--- config.mk ---
export PLATFORM = asap7
export DESIGN_NAME = thermo_decoder_flat
export DESIGN_NICKNAME = d
export VERILOG_FILES = /design/src/rtl/thermo_decoder_if.sv /design/src/rtl/thermo_decoder.sv /design/src/flat_wrapper.sv
export SDC_FILE = /design/constraint.sdc
export NUM_CORES = 1
export LEC_CHECK = 0
export ABC_CLOCK_PERIOD_IN_PS = 300
export BUFFER_PORTS_ARGS = -buffer_cell BUFx2_ASAP7_75t_R
export CAP_MARGIN = 25
export CELL_PAD_IN_SITES_DETAIL_PLACEMENT = 1
export CELL_PAD_IN_SITES_GLOBAL_PLACEMENT = 1
export CORE_AREA = 1 1 7.1 7.3
export CORNER = BC
export DETAILED_ROUTE_END_ITERATION = 7
export DIE_AREA = 0 0 8.1 8.3
export GPL_TIMING_DRIVEN = 0
export PLACE_DENSITY_LB_ADDON = 0.1
export SYNTH_ARGS = -nofsm -noshare
export SYNTH_HDL_FRONTEND = slang
export SYNTH_SLANG_ARGS = --single-unit
--- constraint.sdc ---
# times in ps, capacitances in fF
create_clock -name clk -period 300 [get_ports clk]
set_input_delay 15 -clock clk [delete_from_list [all_inputs] [get_ports clk]]
set_output_delay 15 -clock clk [all_outputs]
set_load 0.5 [all_outputs]
--- src/rtl/thermo_decoder_if.sv ---
// Handshake bundle for thermo_decoder: code input side, ramp select,
// and thermometer output side.
interface thermo_decoder_if;
    logic       in_valid;
    logic       in_ready;
    logic [2:0] in_code;
    logic       ramp_en;
    logic       out_valid;
    logic       out_ready;
    logic [6:0] therm;
    logic [2:0] code_q;
    logic       ramp_wrap;

    modport master (
        output in_valid,
        output in_code,
        output ramp_en,
        output out_ready,
        input  in_ready,
        input  out_valid,
        input  therm,
        input  code_q,
        input  ramp_wrap
    );

    modport slave (
        input  in_valid,
        input  in_code,
        input  ramp_en,
        input  out_ready,
        output in_ready,
        output out_valid,
        output therm,
        output code_q,
        output ramp_wrap
    );
endinterface

--- src/rtl/thermo_decoder.sv ---
// 3-bit binary to 7-bit thermometer decoder with a one-word output slot
// and an optional internal ramp generator as the code source.
module thermo_decoder #(
    parameter bit INV_IN   = 1'b0,
    parameter int RAMP_DIV = 4
) (
    input logic              clk,
    input logic              rst_n,
    thermo_decoder_if.slave  bus
);

    localparam logic [7:0] DIV_LAST = 8'(RAMP_DIV - 1);

    logic       valid_q, valid_d;
    logic [2:0] code_q, code_d;
    logic [6:0] therm_q, therm_d;
    logic       wrap_q, wrap_d;
    logic [7:0] div_q, div_d;
    logic [2:0] ramp_q, ramp_d;

    logic       slot_free;
    logic       in_ready;
    logic       dir_load;
    logic       ramp_term;
    logic       ramp_load;
    logic       load;
    logic [2:0] load_code;

    function automatic logic [6:0] decode(input logic [2:0] c);
        logic [6:0] t;
        unique case (c)
            3'd0: t = 7'b0000000;
            3'd1: t = 7'b0000001;
            3'd2: t = 7'b0000011;
            3'd3: t = 7'b0000111;
            3'd4: t = 7'b0001111;
            3'd5: t = 7'b0011111;
            3'd6: t = 7'b0111111;
            3'd7: t = 7'b1111111;
        endcase
        return t;
    endfunction

    // in_ready is gated by rst_n so nothing is accepted while held in reset
    assign slot_free = !valid_q || bus.out_ready;
    assign in_ready  = slot_free && !bus.ramp_en && rst_n;

    always_comb begin
        dir_load  = bus.in_valid && in_ready;
        ramp_term = bus.ramp_en && (div_q == DIV_LAST);
        ramp_load = ramp_term && slot_free;
        load      = ramp_load || dir_load;

        load_code = INV_IN ? ~bus.in_code : bus.in_code;
        if (ramp_load) begin
            load_code = ramp_q;
        end

        div_d  = div_q;
        ramp_d = ramp_q;
        if (!bus.ramp_en) begin
            div_d  = 8'd0;
            ramp_d = 3'd0;
        end else if (ramp_load) begin
            div_d  = 8'd0;
            ramp_d = ramp_q + 3'd1;
        end else if (!ramp_term) begin
            div_d  = div_q + 8'd1;
        end

        valid_d = valid_q;
        code_d  = code_q;
        therm_d = therm_q;
        if (load) begin
            valid_d = 1'b1;
            code_d  = load_code;
            therm_d = decode(load_code);
        end else if (valid_q && bus.out_ready) begin
            valid_d = 1'b0;
        end

        wrap_d = ramp_load && (ramp_q == 3'd7);
    end

    always_ff @(posedge clk or negedge rst_n) begin
        if (!rst_n) begin
            valid_q <= 1'b0;
            code_q  <= 3'd0;
            therm_q <= 7'd0;
            wrap_q  <= 1'b0;
            div_q   <= 8'd0;
            ramp_q  <= 3'd0;
        end else begin
            valid_q <= valid_d;
            code_q  <= code_d;
            therm_q <= therm_d;
            wrap_q  <= wrap_d;
            div_q   <= div_d;
            ramp_q  <= ramp_d;
        end
    end

    assign bus.in_ready  = in_ready;
    assign bus.out_valid = valid_q;
    assign bus.code_q    = code_q;
    assign bus.therm     = therm_q;
    assign bus.ramp_wrap = wrap_q;

endmodule

--- src/flat_wrapper.sv ---
// flat-port wrapper written by rule: the top's interface ports become plain ports
module thermo_decoder_flat 
#(
    parameter bit INV_IN   = 1'b0,
    parameter int RAMP_DIV = 4
)
  (clk, rst_n, bus_in_valid, bus_in_code, bus_ramp_en, bus_out_ready, bus_in_ready, bus_out_valid, bus_therm, bus_code_q, bus_ramp_wrap);
  thermo_decoder_if bus_i ();
  input logic clk;
  input logic rst_n;
  input wire logic [$bits(bus_i.in_valid)-1:0] bus_in_valid;
  input wire logic [$bits(bus_i.in_code)-1:0] bus_in_code;
  input wire logic [$bits(bus_i.ramp_en)-1:0] bus_ramp_en;
  input wire logic [$bits(bus_i.out_ready)-1:0] bus_out_ready;
  output wire logic [$bits(bus_i.in_ready)-1:0] bus_in_ready;
  output wire logic [$bits(bus_i.out_valid)-1:0] bus_out_valid;
  output wire logic [$bits(bus_i.therm)-1:0] bus_therm;
  output wire logic [$bits(bus_i.code_q)-1:0] bus_code_q;
  output wire logic [$bits(bus_i.ramp_wrap)-1:0] bus_ramp_wrap;
  assign bus_i.in_valid = bus_in_valid;
  assign bus_i.in_code = bus_in_code;
  assign bus_i.ramp_en = bus_ramp_en;
  assign bus_i.out_ready = bus_out_ready;
  assign bus_in_ready = bus_i.in_ready;
  assign bus_out_valid = bus_i.out_valid;
  assign bus_therm = bus_i.therm;
  assign bus_code_q = bus_i.code_q;
  assign bus_ramp_wrap = bus_i.ramp_wrap;
  thermo_decoder #(.INV_IN(INV_IN), .RAMP_DIV(RAMP_DIV)) u_core (.clk(clk), .rst_n(rst_n), .bus(bus_i));
endmodule
==> results_tabular.tex, run 1 <==
\begin{tabular}{lr}
\hline
Metric & Value \\
\hline
\multicolumn{2}{l}{\textbf{Cells and area}} \\
\quad Reg area & 8.340 um2 \\
\quad Fraction of final layout cells with drive strength greater than 1 & between 30\% and 40\% \\
\quad Design area & 21.43 um2 \\
\quad Highest-count cells in the layout ignoring fill and taps & 30 x BUFx2, 22 x DFFASRHQNx1, 22 x TIEHIx1 \\
\quad Count of nets after finishing & roughly 180 \\
\quad Non-filler instance count after layout & between 200 and 250 \\
\quad Number of inserted diodes & 0 \\
\quad Area used by multi-input combinational logic & about 7.4 um2 \\
\quad Fill cells & $\sim$290 \\
\quad Signed area change from the synthesized netlist to the final layout & 24.58\% \\
\quad Most common cell after layout, fill and taps aside & BUFx2 \\
\multicolumn{2}{l}{\textbf{Placed design}} \\
\quad Final RePlAce weighted congestion & roughly 0.48 \\
\quad Setup slack after placement & 101.3 ps \\
\quad Total of buffers placed on input and output ports & 20 \\
\quad Number of placed cells counting well taps & approximately 210 \\
\quad Final HPWL DP & 246.5 um \\
\quad Area after DPL & around 21 um2 \\
\multicolumn{2}{l}{\textbf{Clocking}} \\
\quad Clk Tree Root Cell & BUFx2 \\
\quad Number of buffers created by CTS & 3 \\
\quad Maximum clock insertion buffer count & 2 \\
\quad Number of hold buffers added after cts & 4 \\
\quad Clock Latency Late Sink & approximately 35 ps \\
\quad CTS tree & built \\
\quad Number of clock sinks & 22 \\
\quad Clock slew at the register clock pins of the worst setup and hold paths & about 26 ps \\
\quad H-tree depth & 1 \\
\quad Setup Buffers After CTS & 0 \\
\quad Total of cells resized after clock tree synthesis & 0 \\
\multicolumn{2}{l}{\textbf{Setup path}} \\
\quad Crit Path Category & reg2reg \\
\quad Crit path buf inv count & 0 \\
\quad Worst-case register-to-register setup slack & 96 ps \\
\quad Launching instance or port of the critical path & u\_core.div\_q[0] \\
\quad Worst-path cell with the longest stage delay & DFFASRHQNx1 \\
\quad Reg2reg path depth & 5 \\
\quad Crit-path cells & OR4x1 -> OR3x1 -> OR2x2 -> XOR2x2 -> AND2x2 \\
\quad Critical Path Source Type & register \\
\quad Data required time at the worst endpoint & 323 ps \\
\quad Cell class contributing the biggest share of worst-path delay & simple AND/OR/NAND/NOR gates \\
\quad Kind of end point of the critical path & register \\
\quad Largest stage delay on the critical path & between 60 and 70 ps \\
\quad Crit Path Max Fanout & 6 \\
\quad CP arrival & around 230 ps \\
\quad Reg-to-Reg End & u\_core.div\_q[7] \\
\quad WP depth & 5 \\
\quad Critical register-to-register path startpoint & u\_core.div\_q[0] \\
\quad Critical Path End & u\_core.div\_q[7] \\
\multicolumn{2}{l}{\textbf{GRT}} \\
\quad Via count of the first global-routing pass & 1199 \\
\quad Global-route wire length before repair & roughly 540 um \\
\quad Global-route congestion overflow total & 0 \\
\quad Total GRT Usage & under 10\% \\
\quad Pin count of the biggest net entering global routing & 16 \\
\multicolumn{2}{l}{\textbf{Timing}} \\
\quad Final worst hold slack & around 3.2 ps \\
\quad Worst-case clock skew & approximately 2.9 ps \\
\quad Final Critical Period & a little over 200 ps \\
\quad Final Hold Vio Count & 0 \\
\quad Worst max-slew margin expressed relative to the limit & between 80\% and 90\% \\
\quad Max-slew violation total from the final report & 0 \\
\quad Setup-failing EPs final & 0 \\
\quad Fmax achieved & between 4 and 5 GHz \\
\quad Period utilization & 67.92\% \\
\quad Tightest Pin Transition & between 40 and 50 ps \\
\quad Worst-case setup margin in the final layout & between 90 and 100 ps \\
\quad Post-Route Setup TNS & 0 ps \\
\quad Unrepaired setup endpoints after global routing & false \\
\multicolumn{2}{l}{\textbf{Synth}} \\
\quad Fraction of the mapped netlist area in adder cells & 0\% \\
\quad Avg Cell Area, Syn & approximately 0.14 um2 \\
\quad Simple-gate area share of the yosys netlist & a little over a quarter \\
\quad Cell area after synthesis & about 17 um2 \\
\quad Library cells used by synthesis & 29 \\
\quad Post-synthesis compound-gate area fraction & $\sim$13\% \\
\quad Fraction of synthesized cell area in xor and xnor cells & roughly 3.8\% \\
\quad Cells after Synth & 120 \\
\quad Portion of the post-synthesis area used by sequential elements & roughly half \\
\quad Main combinational cell family by area after synthesis & simple AND/OR/NAND/NOR gates \\
\quad FF+latch count, synth & 22 \\
\quad Number of warnings issued by yosys & 1 \\
\multicolumn{2}{l}{\textbf{Pwr}} \\
\quad Power per Cell Area & 9659 mW/mm2 \\
\quad IR drop worst, VDD & 0.002925 V \\
\quad Static power due to leakage & 10.35 nW \\
\multicolumn{2}{l}{\textbf{Drt}} \\
\quad Via count & around 1200 \\
\quad Post-detailed-route count of antenna-violating nets & 0 \\
\quad Mean number of vias per cell & around 5.5 \\
\quad Number of iterations in the first detailed-routing pass & 2 \\
\quad Detailed-route wire length per cell & 1.458 um \\
\quad Routed wire length on M4 & 21 um \\
\quad Top routing layer in use & M5 \\
\quad Total length of routed wires & between 300 and 400 um \\
\quad DRC marker count from the first detailed-route iteration & 23 \\
\quad Sum of M3 wire segment lengths after detailed routing & approximately 170 um \\
\quad DRC violations left & 0 \\
\quad Total routed wire length on the M2 layer & 116 um \\
\multicolumn{2}{l}{\textbf{Floorplan}} \\
\quad \# IOs & 21 \\
\quad Area of the core & 37.56 um2 \\
\quad Horizontal die dimension & $\sim$8.1 um \\
\quad Starting Density & roughly 46\% \\
\quad Site row count & 23 \\
\quad Die Area & roughly 67 um2 \\
\quad Chip height & 8.300 um \\
\multicolumn{2}{l}{\textbf{Run}} \\
\quad Max capacitance violation total & 0 \\
\multicolumn{2}{l}{\textbf{Min path}} \\
\quad Type of the tightest min-delay check & in2async \\
\multicolumn{2}{l}{\textbf{Outcome}} \\
\quad Status & completed \\
\hline
\end{tabular}
[cell usage after synthesis]
| master | instances | area share (%) |
|---|---|---|
| AO21x1 | 6 | 3.1 |
| AO32x1 | 1 | 0.68 |
| NOR2x1 | 4 | 2.0 |
| NAND2x1 | 5 | 2.5 |
| OR3x2 | 1 | 0.59 |
| AND3x1 | 10 | 5.1 |
| DFFASRHQNx1 | 22 | 48 |
| AO33x2 | 1 | 0.85 |
| BUFx6f | 2 | 1.7 |
| XOR2x2 | 2 | 1.9 |
| XNOR2x2 | 1 | 0.93 |
| XNOR2x1 | 1 | 1.0 |
| OA211x2 | 1 | 0.68 |
| BUFx3 | 1 | 0.51 |
| INVx1 | 19 | 4.8 |
| NOR2x2 | 1 | 0.85 |
| AOI21x1 | 5 | 3.4 |
| OAI21x1 | 4 | 2.7 |
| NAND3x1 | 1 | 0.93 |
| AND3x4 | 1 | 1.2 |
| AND4x1 | 5 | 3.0 |
| AO21x2 | 1 | 0.59 |
| OR2x2 | 6 | 3.1 |
| BUFx2 | 3 | 1.3 |
| TIEHIx1 | 1 | 0.25 |
| OR4x1 | 1 | 0.59 |
| AND2x2 | 7 | 3.6 |
| AO22x1 | 1 | 0.76 |
| OR3x1 | 6 | 3.1 |
[worst min path at each step]
stage | slack [ps] | to | from | cells past startpoint
3_5_place_dp | 28 | u_core.bus.therm[6] | rst_n | 1
4_1_cts | 4 | u_core.bus.out_valid | bus_out_ready | 3
5_1_grt | 3 | u_core.bus.therm[1] | rst_n | 3
2_1_floorplan | -2 | u_core.bus.code_q[0] | rst_n | 0
6_report | 3 | u_core.bus.therm[1] | rst_n | 3
3_3_place_gp | 28 | u_core.bus.therm[6] | rst_n | 1
[final cells by class]
type / count / area share [%]
Tie cell: 22 / 4.490
Inverter: 19 / 3.878
Multi-Input combinational cell: 72 / 34.49
Sequential cell: 22 / 38.91
Buffer: 6 / 2.789
Tap cell: 46 / 6.259
Clock buffer: 3 / 1.020
Timing Repair Buffer: 24 / 8.163
[power breakdown]
| group | internal (W) | total, W | switching [W] |
|---|---|---|---|
| logic | 0.0000336 | 0.0000609 | 0.0000273 |
| registers | 0.0000915 | 0.000100 | 0.00000853 |
| clock network | 0.0000138 | 0.0000461 | 0.0000323 |
| total | 0.000139 | 0.000207 | 0.0000682 |
[flip-flops by register name, summed over array words and instances (netlist names)]
signal / count
u_core.bus.ramp_wrap: 1
u_core.bus.code_q: 2
u_core.bus.therm: 7
u_core.bus.out_valid: 1
u_core.ramp_q: 3
u_core.div_q: 8
[worst register-to-register path, stage by stage, from the launching register on]
cell	delay, ps
DFFASRHQNx1	61
OR4x1	42
OR3x1	30
OR2x2	22
XOR2x2	25
AND2x2	14
[stage by stage]
stage | util, % | power (W)
detailed placement | 55.71 | 0.0001632
global route | 57.07 | 0.0002152
CTS | 57.07 | 0.0002085
finish | 57.07 | 0.0002070
global placement | 55.71 | 0.0001616
floorplan | - | 0.0001402
[routing by layer]
layer / track usage (%) / vias to the layer above
M1: - / 464
M2: 12.94 / 663
M3: 14.12 / 44
M4: 2.012 / 12
M5: 1.840 / 0
M6: 0 / 0
M7: 0 / -
[cell families (layout without fill, tap and decap cells)]
kind of cell / after synthesis / count (layout)
other: 1 / 22
AOI/OAI and AO/OA: 20 / 20
xor gates and xnor gates: 4 / 4
DFF: 22 / 22
buffers and inverters: 25 / 52
and+or+nand+nor: 48 / 48
Note: power is estimated with default switching activity, not from simulation.
==> run 2, diff against run 1 <==
Settings changed: ABC_AREA set to 1, ABC_CLOCK_PERIOD_IN_PS 300 to 170, CORE_AREA 1 1 7.1 7.3 to 1 1 7.8 8, DIE_AREA 0 0 8.1 8.3 to 0 0 8.8 9.
Clock period 300 ps to 170 ps, I/O delays scaled along.
==> run 2 against run 1 <==
The run now ends with setup timing unresolved. Maximum frequency is 10% higher. First-iteration DRC count is 13% lower. Sequential cell count stayed put. Critical path depth is 2 higher. Sequential share of layout area is 5.2 points lower. Highest routed layer unchanged.
==> results_tabular.tex, run 2 <==
\begin{tabular}{lr}
\hline
Metric & Value \\
\hline
\multicolumn{2}{l}{\textbf{Pwr}} \\
\quad Share of power burned in registers & a little over two fifths \\
\quad Switching portion of total power & 36.61\% \\
\quad Psw & 0.0001470 W \\
\quad Static power due to leakage & around 13 nW \\
\quad Clock network power share & 20.4\% \\
\quad Power per Cell Area & 16220 mW/mm2 \\
\quad IR drop worst, VDD & around 0.0043 V \\
\quad Combinational fraction of design power & between 30 and 40\% \\
\quad Internal portion of total power & around 0.00025 W \\
\multicolumn{2}{l}{\textbf{Setup path}} \\
\quad Critical Path Source Type & register \\
\quad Reg2reg path depth & 7 \\
\quad Crit-path cells & NAND2x2 -> NOR2x2 -> NAND3x2 -> OAI21x1 -> BUFx4 -> NOR2x1 -> AO21x1 \\
\quad Largest stage delay on the critical path & roughly 53 ps \\
\quad Worst-path cell with the longest stage delay & DFFASRHQNx1 \\
\quad Data required time at the worst endpoint & slightly below 200 ps \\
\quad Kind of end point of the critical path & register \\
\quad Crit Path Category & reg2reg \\
\quad CP arrival & between 200 and 250 ps \\
\quad Crit Path Max Fanout & 6 \\
\multicolumn{2}{l}{\textbf{GRT}} \\
\quad Pin count of the biggest net entering global routing & 23 \\
\quad Global-route congestion overflow total & 0 \\
\quad Total GRT Usage & approximately 6\% \\
\quad Global-route wire length before repair & roughly 580 um \\
\quad Via count of the first global-routing pass & 1239 \\
\multicolumn{2}{l}{\textbf{Floorplan}} \\
\quad Die Area & approximately 79 um2 \\
\quad Site row count & 25 \\
\quad \# IOs & 21 \\
\quad Area of the core & $\sim$46 um2 \\
\quad Starting Density & between 40\% and 50\% \\
\quad Chip height & about 9 um \\
\quad Horizontal die dimension & between 8 and 9 um \\
\multicolumn{2}{l}{\textbf{Cells and area}} \\
\quad Count of nets after finishing & 201 \\
\quad Fraction of final layout cells with drive strength greater than 1 & about two fifths \\
\quad Number of inserted diodes & 0 \\
\quad Signed area change from the synthesized netlist to the final layout & 34.97\% \\
\quad Register with the highest flop count & u\_core.div\_q \\
\quad Share of the core filled with cells in the final layout & a little over half \\
\quad Highest-count cells in the layout ignoring fill and taps & 28 x BUFx2, 22 x DFFASRHQNx1, 22 x TIEHIx1 \\
\quad Most common cell after layout, fill and taps aside & BUFx2 \\
\quad Number of flip-flops in the largest register & 8 \\
\multicolumn{2}{l}{\textbf{Synth}} \\
\quad Cells after Synth & about 130 \\
\quad Proportion of register bits with asynchronous set or reset after synthesis & 100.0\% \\
\quad Avg Cell Area, Syn & 0.1456 um2 \\
\quad Number of warnings issued by yosys & 1 \\
\quad Portion of the post-synthesis area used by sequential elements & a little under half \\
\quad Library cells used by synthesis & 24 \\
\quad Dominant cell type by area after synthesis & DFFASRHQNx1 \\
\quad Cell area after synthesis & around 18 um2 \\
\quad Most frequently used flop master after synthesis & DFFASRHQNx1 \\
\quad FF+latch count, synth & 22 \\
\quad Dominant cells by area after synthesis & DFFASRHQNx1 45\%, NAND2x1 7.2\%, OAI21x1 7.0\% \\
\quad Yosys top cell area share & between 40\% and 50\% \\
\quad Leading cell types by count after synthesis & 22 x DFFASRHQNx1, 22 x INVx1, 15 x NAND2x1, 11 x OAI21x1, 10 x NOR2x1 \\
\multicolumn{2}{l}{\textbf{Timing}} \\
\quad Period utilization & 108.7\% \\
\quad Final Hold Vio Count & 0 \\
\quad Worst-case setup margin in the final layout & -14.79 ps \\
\quad Worst-case clock skew & between 3 and 4 ps \\
\quad Worst max-slew margin expressed relative to the limit & approximately 77\% \\
\quad Final worst hold slack & approximately 2.3 ps \\
\quad Final Critical Period & 184.8 ps \\
\quad Unrepaired setup endpoints after global routing & true \\
\quad Max-slew violation total from the final report & 0 \\
\quad Setup-failing EPs final & 13 \\
\quad Fmax achieved & 5.411 GHz \\
\quad Post-Route Setup TNS & -107.7 ps \\
\quad Tightest Pin Transition & around 75 ps \\
\multicolumn{2}{l}{\textbf{Placed design}} \\
\quad Total of buffers placed on input and output ports & 19 \\
\quad Final HPWL DP & $\sim$250 um \\
\quad Final RePlAce weighted congestion & approximately 0.5 \\
\multicolumn{2}{l}{\textbf{Drt}} \\
\quad Total length of routed wires & about 360 um \\
\quad Routed wire length on M4 & about 16 um \\
\quad Via count & around 1200 \\
\quad Mean number of vias per cell & around 5.2 \\
\quad DRC violations left & 0 \\
\quad Number of iterations in the first detailed-routing pass & 2 \\
\quad Total routed wire length on the M2 layer & around 150 um \\
\quad Top routing layer in use & M5 \\
\quad DRC marker count from the first detailed-route iteration & 20 \\
\quad Detailed-route wire length per cell & 1.485 um \\
\quad Sum of M3 wire segment lengths after detailed routing & $\sim$180 um \\
\quad Post-detailed-route count of antenna-violating nets & 0 \\
\multicolumn{2}{l}{\textbf{Clocking}} \\
\quad Maximum clock insertion buffer count & 2 \\
\quad Clock slew at the register clock pins of the worst setup and hold paths & $\sim$26 ps \\
\quad Clock Latency Late Sink & 35 ps \\
\quad Clk Tree Root Cell & BUFx2 \\
\quad H-tree depth & 1 \\
\quad Number of clock sinks & 22 \\
\quad CTS tree & built \\
\quad Number of buffers created by CTS & 3 \\
\multicolumn{2}{l}{\textbf{Outcome}} \\
\quad Failing checks & setup timing \\
\quad Status & finished, violations left \\
\multicolumn{2}{l}{\textbf{Min path}} \\
\quad Worst hold stages & 5 \\
\quad Type of the tightest min-delay check & in2reg \\
\multicolumn{2}{l}{\textbf{Run}} \\
\quad Max capacitance violation total & 0 \\
\hline
\end{tabular}
## run 2: logic make-up (layout without fill, tap and decap cells)
group                  after synthesis  count (layout)  synth area share, %
AND/OR/NAND/NOR                     50              50                30.37
buffers and inverters               28              72                8.983
AO/OA/AOI/OAI                       25              25                14.94
flip-flops                          22              22                45.47
other                                1              22               0.2385
## run 2: path summary, 6_finish.rpt
check / from / to / slack (ps)
setup / recovery: u_core.div_q[7] / u_core.bus.code_q[1] / -15
hold / removal: bus_in_code[0] / u_core.bus.therm[2] / 2
setup reg to reg: u_core.div_q[7] / u_core.bus.code_q[1] / -15
hold reg to reg: u_core.bus.therm[3] / u_core.bus.therm[3] / 39
max in group asynchronous: rst_n / u_core.bus.code_q[0] / 145
min in group asynchronous: rst_n / u_core.bus.ramp_wrap / 7
## run 2: timing repair
item | 4_1_cts | 5_1_grt
gates cloned | 0 | 1
endpoints found under the setup margin | 16 | 14
setup buffers | 9 | 7
hold endpoints to repair | 30 | 0
pin swaps | 5 | 11
hold buffers | 5 | 0
gates resized for setup | 5 | 6
## run 2: cell type report
class | count | area, um2
fill | 332 | 20.81
multi-input combinational | 75 | 8.894
sequential | 22 | 8.340
timing repair buffer | 41 | 3.251
tap | 50 | 1.458
inverter | 25 | 1.181
tie | 22 | 0.9623
buffer | 3 | 0.4520
clock buffer | 3 | 0.2187
## run 2: metal layers
layer / track usage [%] / vias to the layer above
M3: 12.30 / 42
M5: 1.912 / 0
M2: 13.46 / 696
M6: 0 / 0
M4: 1.406 / 14
M7: 0 / -
M1: - / 496
## run 2: through the flow
| step | std cells | total power [W] | setup WS, ps | cell area (um2) |
|---|---|---|---|---|
| final | 241 | 0.0004017 | -14.79 | 24.76 |
| after CTS | 233 | 0.0003997 | -14.22 | 23.72 |
| after floorplan | 147 | 0.0002689 | -14.60 | 19.26 |
| after global routing | 241 | 0.0004185 | -22.09 | 24.76 |
| after global placement | 216 | 0.0003081 | -24.05 | 22.10 |
| after detailed placement | 216 | 0.0003110 | -25.79 | 22.10 |
## run 2: power groups by stage
stage | sequential (W) | combinational, W | clock, W
3_3_place_gp | 0.000181 | 0.000127 | 0
4_1_cts | 0.000177 | 0.000139 | 0.0000836
2_1_floorplan | 0.000180 | 0.0000892 | 0
3_5_place_dp | 0.000181 | 0.000130 | 0
6_report | 0.000177 | 0.000143 | 0.0000821
5_1_grt | 0.000178 | 0.000151 | 0.0000889
## run 2: worst max-delay path: cells and delay by family, from the launching register on
family          cells  cell delay [ps]
simple gates        4               56
flops               1               53
compound gates      2               33
buf+inv             1               29
==> run 3, diff against run 2 <==
Settings changed: SKIP_LAST_GASP set to 1.
==> run 3 against run 2 <==
The flow still finishes with violations (setup timing). Global-route usage about the same. Final area decreased by 0.29%. Final cell count unchanged.
==> results_tabular.tex, run 3 (synthesis results as in run 2) <==
\begin{tabular}{lr}
\hline
Metric & Value \\
\hline
\multicolumn{2}{l}{\textbf{Outcome}} \\
\quad Status & finished, violations left \\
\quad Failing checks & setup timing \\
\multicolumn{2}{l}{\textbf{Timing}} \\
\quad Worst-case setup margin in the final layout & -14.41 ps \\
\quad Setup-failing EPs final & 14 \\
\quad Max-slew violation total from the final report & 0 \\
\quad Final Critical Period & between 150 and 200 ps \\
\quad Unrepaired setup endpoints after global routing & true \\
\quad Worst-case clock skew & $\sim$3.2 ps \\
\quad Tightest Pin Transition & between 70 and 80 ps \\
\quad Worst max-slew margin expressed relative to the limit & $\sim$77\% \\
\quad Period utilization & 108.5\% \\
\quad Final Hold Vio Count & 0 \\
\quad Fmax achieved & between 5 and 6 GHz \\
\multicolumn{2}{l}{\textbf{GRT}} \\
\quad Via count of the first global-routing pass & between 1000 and 1500 \\
\quad Global-route wire length before repair & 582 um \\
\quad Pin count of the biggest net entering global routing & 23 \\
\quad Total GRT Usage & roughly 6\% \\
\quad Global-route congestion overflow total & 0 \\
\multicolumn{2}{l}{\textbf{Clocking}} \\
\quad Maximum clock insertion buffer count & 2 \\
\quad Clock Latency Late Sink & $\sim$35 ps \\
\quad Clk Tree Root Cell & BUFx2 \\
\quad Clock slew at the register clock pins of the worst setup and hold paths & 27 ps \\
\quad H-tree depth & 1 \\
\quad CTS tree & built \\
\quad Number of clock sinks & 22 \\
\quad Number of buffers created by CTS & 3 \\
\multicolumn{2}{l}{\textbf{Floorplan}} \\
\quad Area of the core & between 40 and 50 um2 \\
\quad Site row count & 25 \\
\quad Chip height & around 9 um \\
\quad Die Area & 79.20 um2 \\
\quad Starting Density & 40.26\% \\
\quad \# IOs & 21 \\
\quad Horizontal die dimension & between 8 and 9 um \\
\multicolumn{2}{l}{\textbf{Pwr}} \\
\quad Power per Cell Area & between 15000 and 20000 mW/mm2 \\
\quad Total chip power & between 0.0004 and 0.0005 W \\
\quad Static power due to leakage & between 10 and 15 nW \\
\quad IR drop worst, VDD & 0.004259 V \\
\multicolumn{2}{l}{\textbf{Placed design}} \\
\quad Number of placed cells counting well taps & 216 \\
\quad Final RePlAce weighted congestion & approximately 0.5 \\
\quad Total of buffers placed on input and output ports & 19 \\
\quad Final HPWL DP & about 250 um \\
\multicolumn{2}{l}{\textbf{Cells and area}} \\
\quad Fill cells & approximately 330 \\
\quad Fraction of final layout cells with drive strength greater than 1 & 38.74\% \\
\quad Signed area change from the synthesized netlist to the final layout & 34.58\% \\
\quad Non-filler instance count after layout & $\sim$240 \\
\quad Count of nets after finishing & 201 \\
\quad Area used by multi-input combinational logic & a little under 9 um2 \\
\quad Highest-count cells in the layout ignoring fill and taps & 28 x BUFx2, 22 x INVx1, 22 x DFFASRHQNx1, 22 x TIEHIx1, 16 x BUFx3 \\
\quad Share of the core filled with cells in the final layout & 54.18\% \\
\quad Number of inserted diodes & 0 \\
\quad Register with the highest flop count & u\_core.div\_q \\
\quad Reg area & $\sim$8.3 um2 \\
\quad Number of flip-flops in the largest register & 8 \\
\quad Most common cell after layout, fill and taps aside & BUFx2 \\
\multicolumn{2}{l}{\textbf{Min path}} \\
\quad Type of the tightest min-delay check & in2reg \\
\multicolumn{2}{l}{\textbf{Setup path}} \\
\quad CP arrival & roughly 210 ps \\
\quad Kind of end point of the critical path & register \\
\quad Crit Path Category & reg2reg \\
\quad Critical Path Source Type & register \\
\quad Data required time at the worst endpoint & about 190 ps \\
\quad Crit Path Max Fanout & 6 \\
\multicolumn{2}{l}{\textbf{Drt}} \\
\quad Via count & 1238 \\
\quad Sum of M3 wire segment lengths after detailed routing & 181 um \\
\quad DRC marker count from the first detailed-route iteration & 16 \\
\quad Routed wire length on M4 & $\sim$16 um \\
\quad Number of iterations in the first detailed-routing pass & 2 \\
\quad Post-detailed-route count of antenna-violating nets & 0 \\
\quad Total length of routed wires & $\sim$360 um \\
\quad DRC violations left & 0 \\
\quad Total routed wire length on the M2 layer & 148 um \\
\quad Detailed-route wire length per cell & 1.481 um \\
\quad Mean number of vias per cell & just over 5 \\
\multicolumn{2}{l}{\textbf{Run}} \\
\quad Max capacitance violation total & 0 \\
\hline
\end{tabular}
[run 3: cell types whose count changed in the layout (fill, tap and decap cells not counted)]
cell     change
NAND2x2      -1
INVx2        -1
INVx1        +1
NAND2x1      +1
[run 3: repair_timing]
item                                    4_1_cts  5_1_grt
resized for setup                             4        5
hold buffers                                  5        0
hold endpoints to repair                     30        0
pin swaps                                     5       15
endpoints found under the setup margin       16       14
gates cloned                                  0        1
setup buffers                                 9        7
[run 3: critical path, cell delays in order (launching register included)]
cell and delay [ps]:
DFFASRHQNx1 53, NAND2x2 15, NOR2x2 14, NAND3x2 19, OAI21x1 20, BUFx4 29
NOR2x1 8, AO21x1 12
[run 3: metrics by stage]
stage                     setup slack [ps]  hold slack, ps  instance area, um2  setup TNS [ps]
after global routing                -22.09          0.4638               24.68          -199.5
after CTS                           -14.34           1.312               23.66          -105.4
after detailed placement            -25.79           21.86               22.10          -218.3
after global placement              -24.05           21.53               22.10          -194.3
after floorplan                     -14.60          -8.404               19.26          -87.92
final                               -14.41          0.8152               24.68          -104.3
[run 3: metal layers]
| metal | GRT usage (%) | part of all wire (%) |
|---|---|---|
| M7 | 0 | 0 |
| M6 | 0 | 0 |
| M5 | 1.912 | 3.4 |
| M4 | 1.406 | 4.5 |
| M3 | 12.35 | 51 |
| M2 | 13.37 | 41 |
[run 3: worst paths after layout]
kind	start	to	slack, ps	depth (start not counted)
worst min register to register	u_core.bus.therm[3]	u_core.bus.therm[3]	39	1
worst min-delay path	bus_in_code[0]	u_core.bus.therm[2]	0.8	5
worst max-delay path	u_core.div_q[7]	u_core.bus.code_q[1]	-14	7
worst max register to register	u_core.div_q[7]	u_core.bus.code_q[1]	-14	7
max in group asynchronous	rst_n	u_core.div_q[4]	145	3
min in group asynchronous	rst_n	u_core.bus.ramp_wrap	7	3
[run 3: cell type report]
type | instances | area share, %
Tap cell | 50 | 5.907
Multi-Input combinational cell | 75 | 35.79
Sequential cell | 22 | 33.79
Clock buffer | 3 | 0.8860
Timing Repair Buffer | 41 | 13.17
Tie cell | 22 | 3.898
Inverter | 25 | 4.725
Buffer | 3 | 1.831
[run 3: power breakdown]
group / switching, W / total [W] / internal [W] / leakage [nW]
logic: 0.0000748 / 0.000142 / 0.0000674 / 10.3
clock network: 0.0000574 / 0.0000816 / 0.0000243 / 0.130
registers: 0.0000141 / 0.000177 / 0.000163 / 2.35
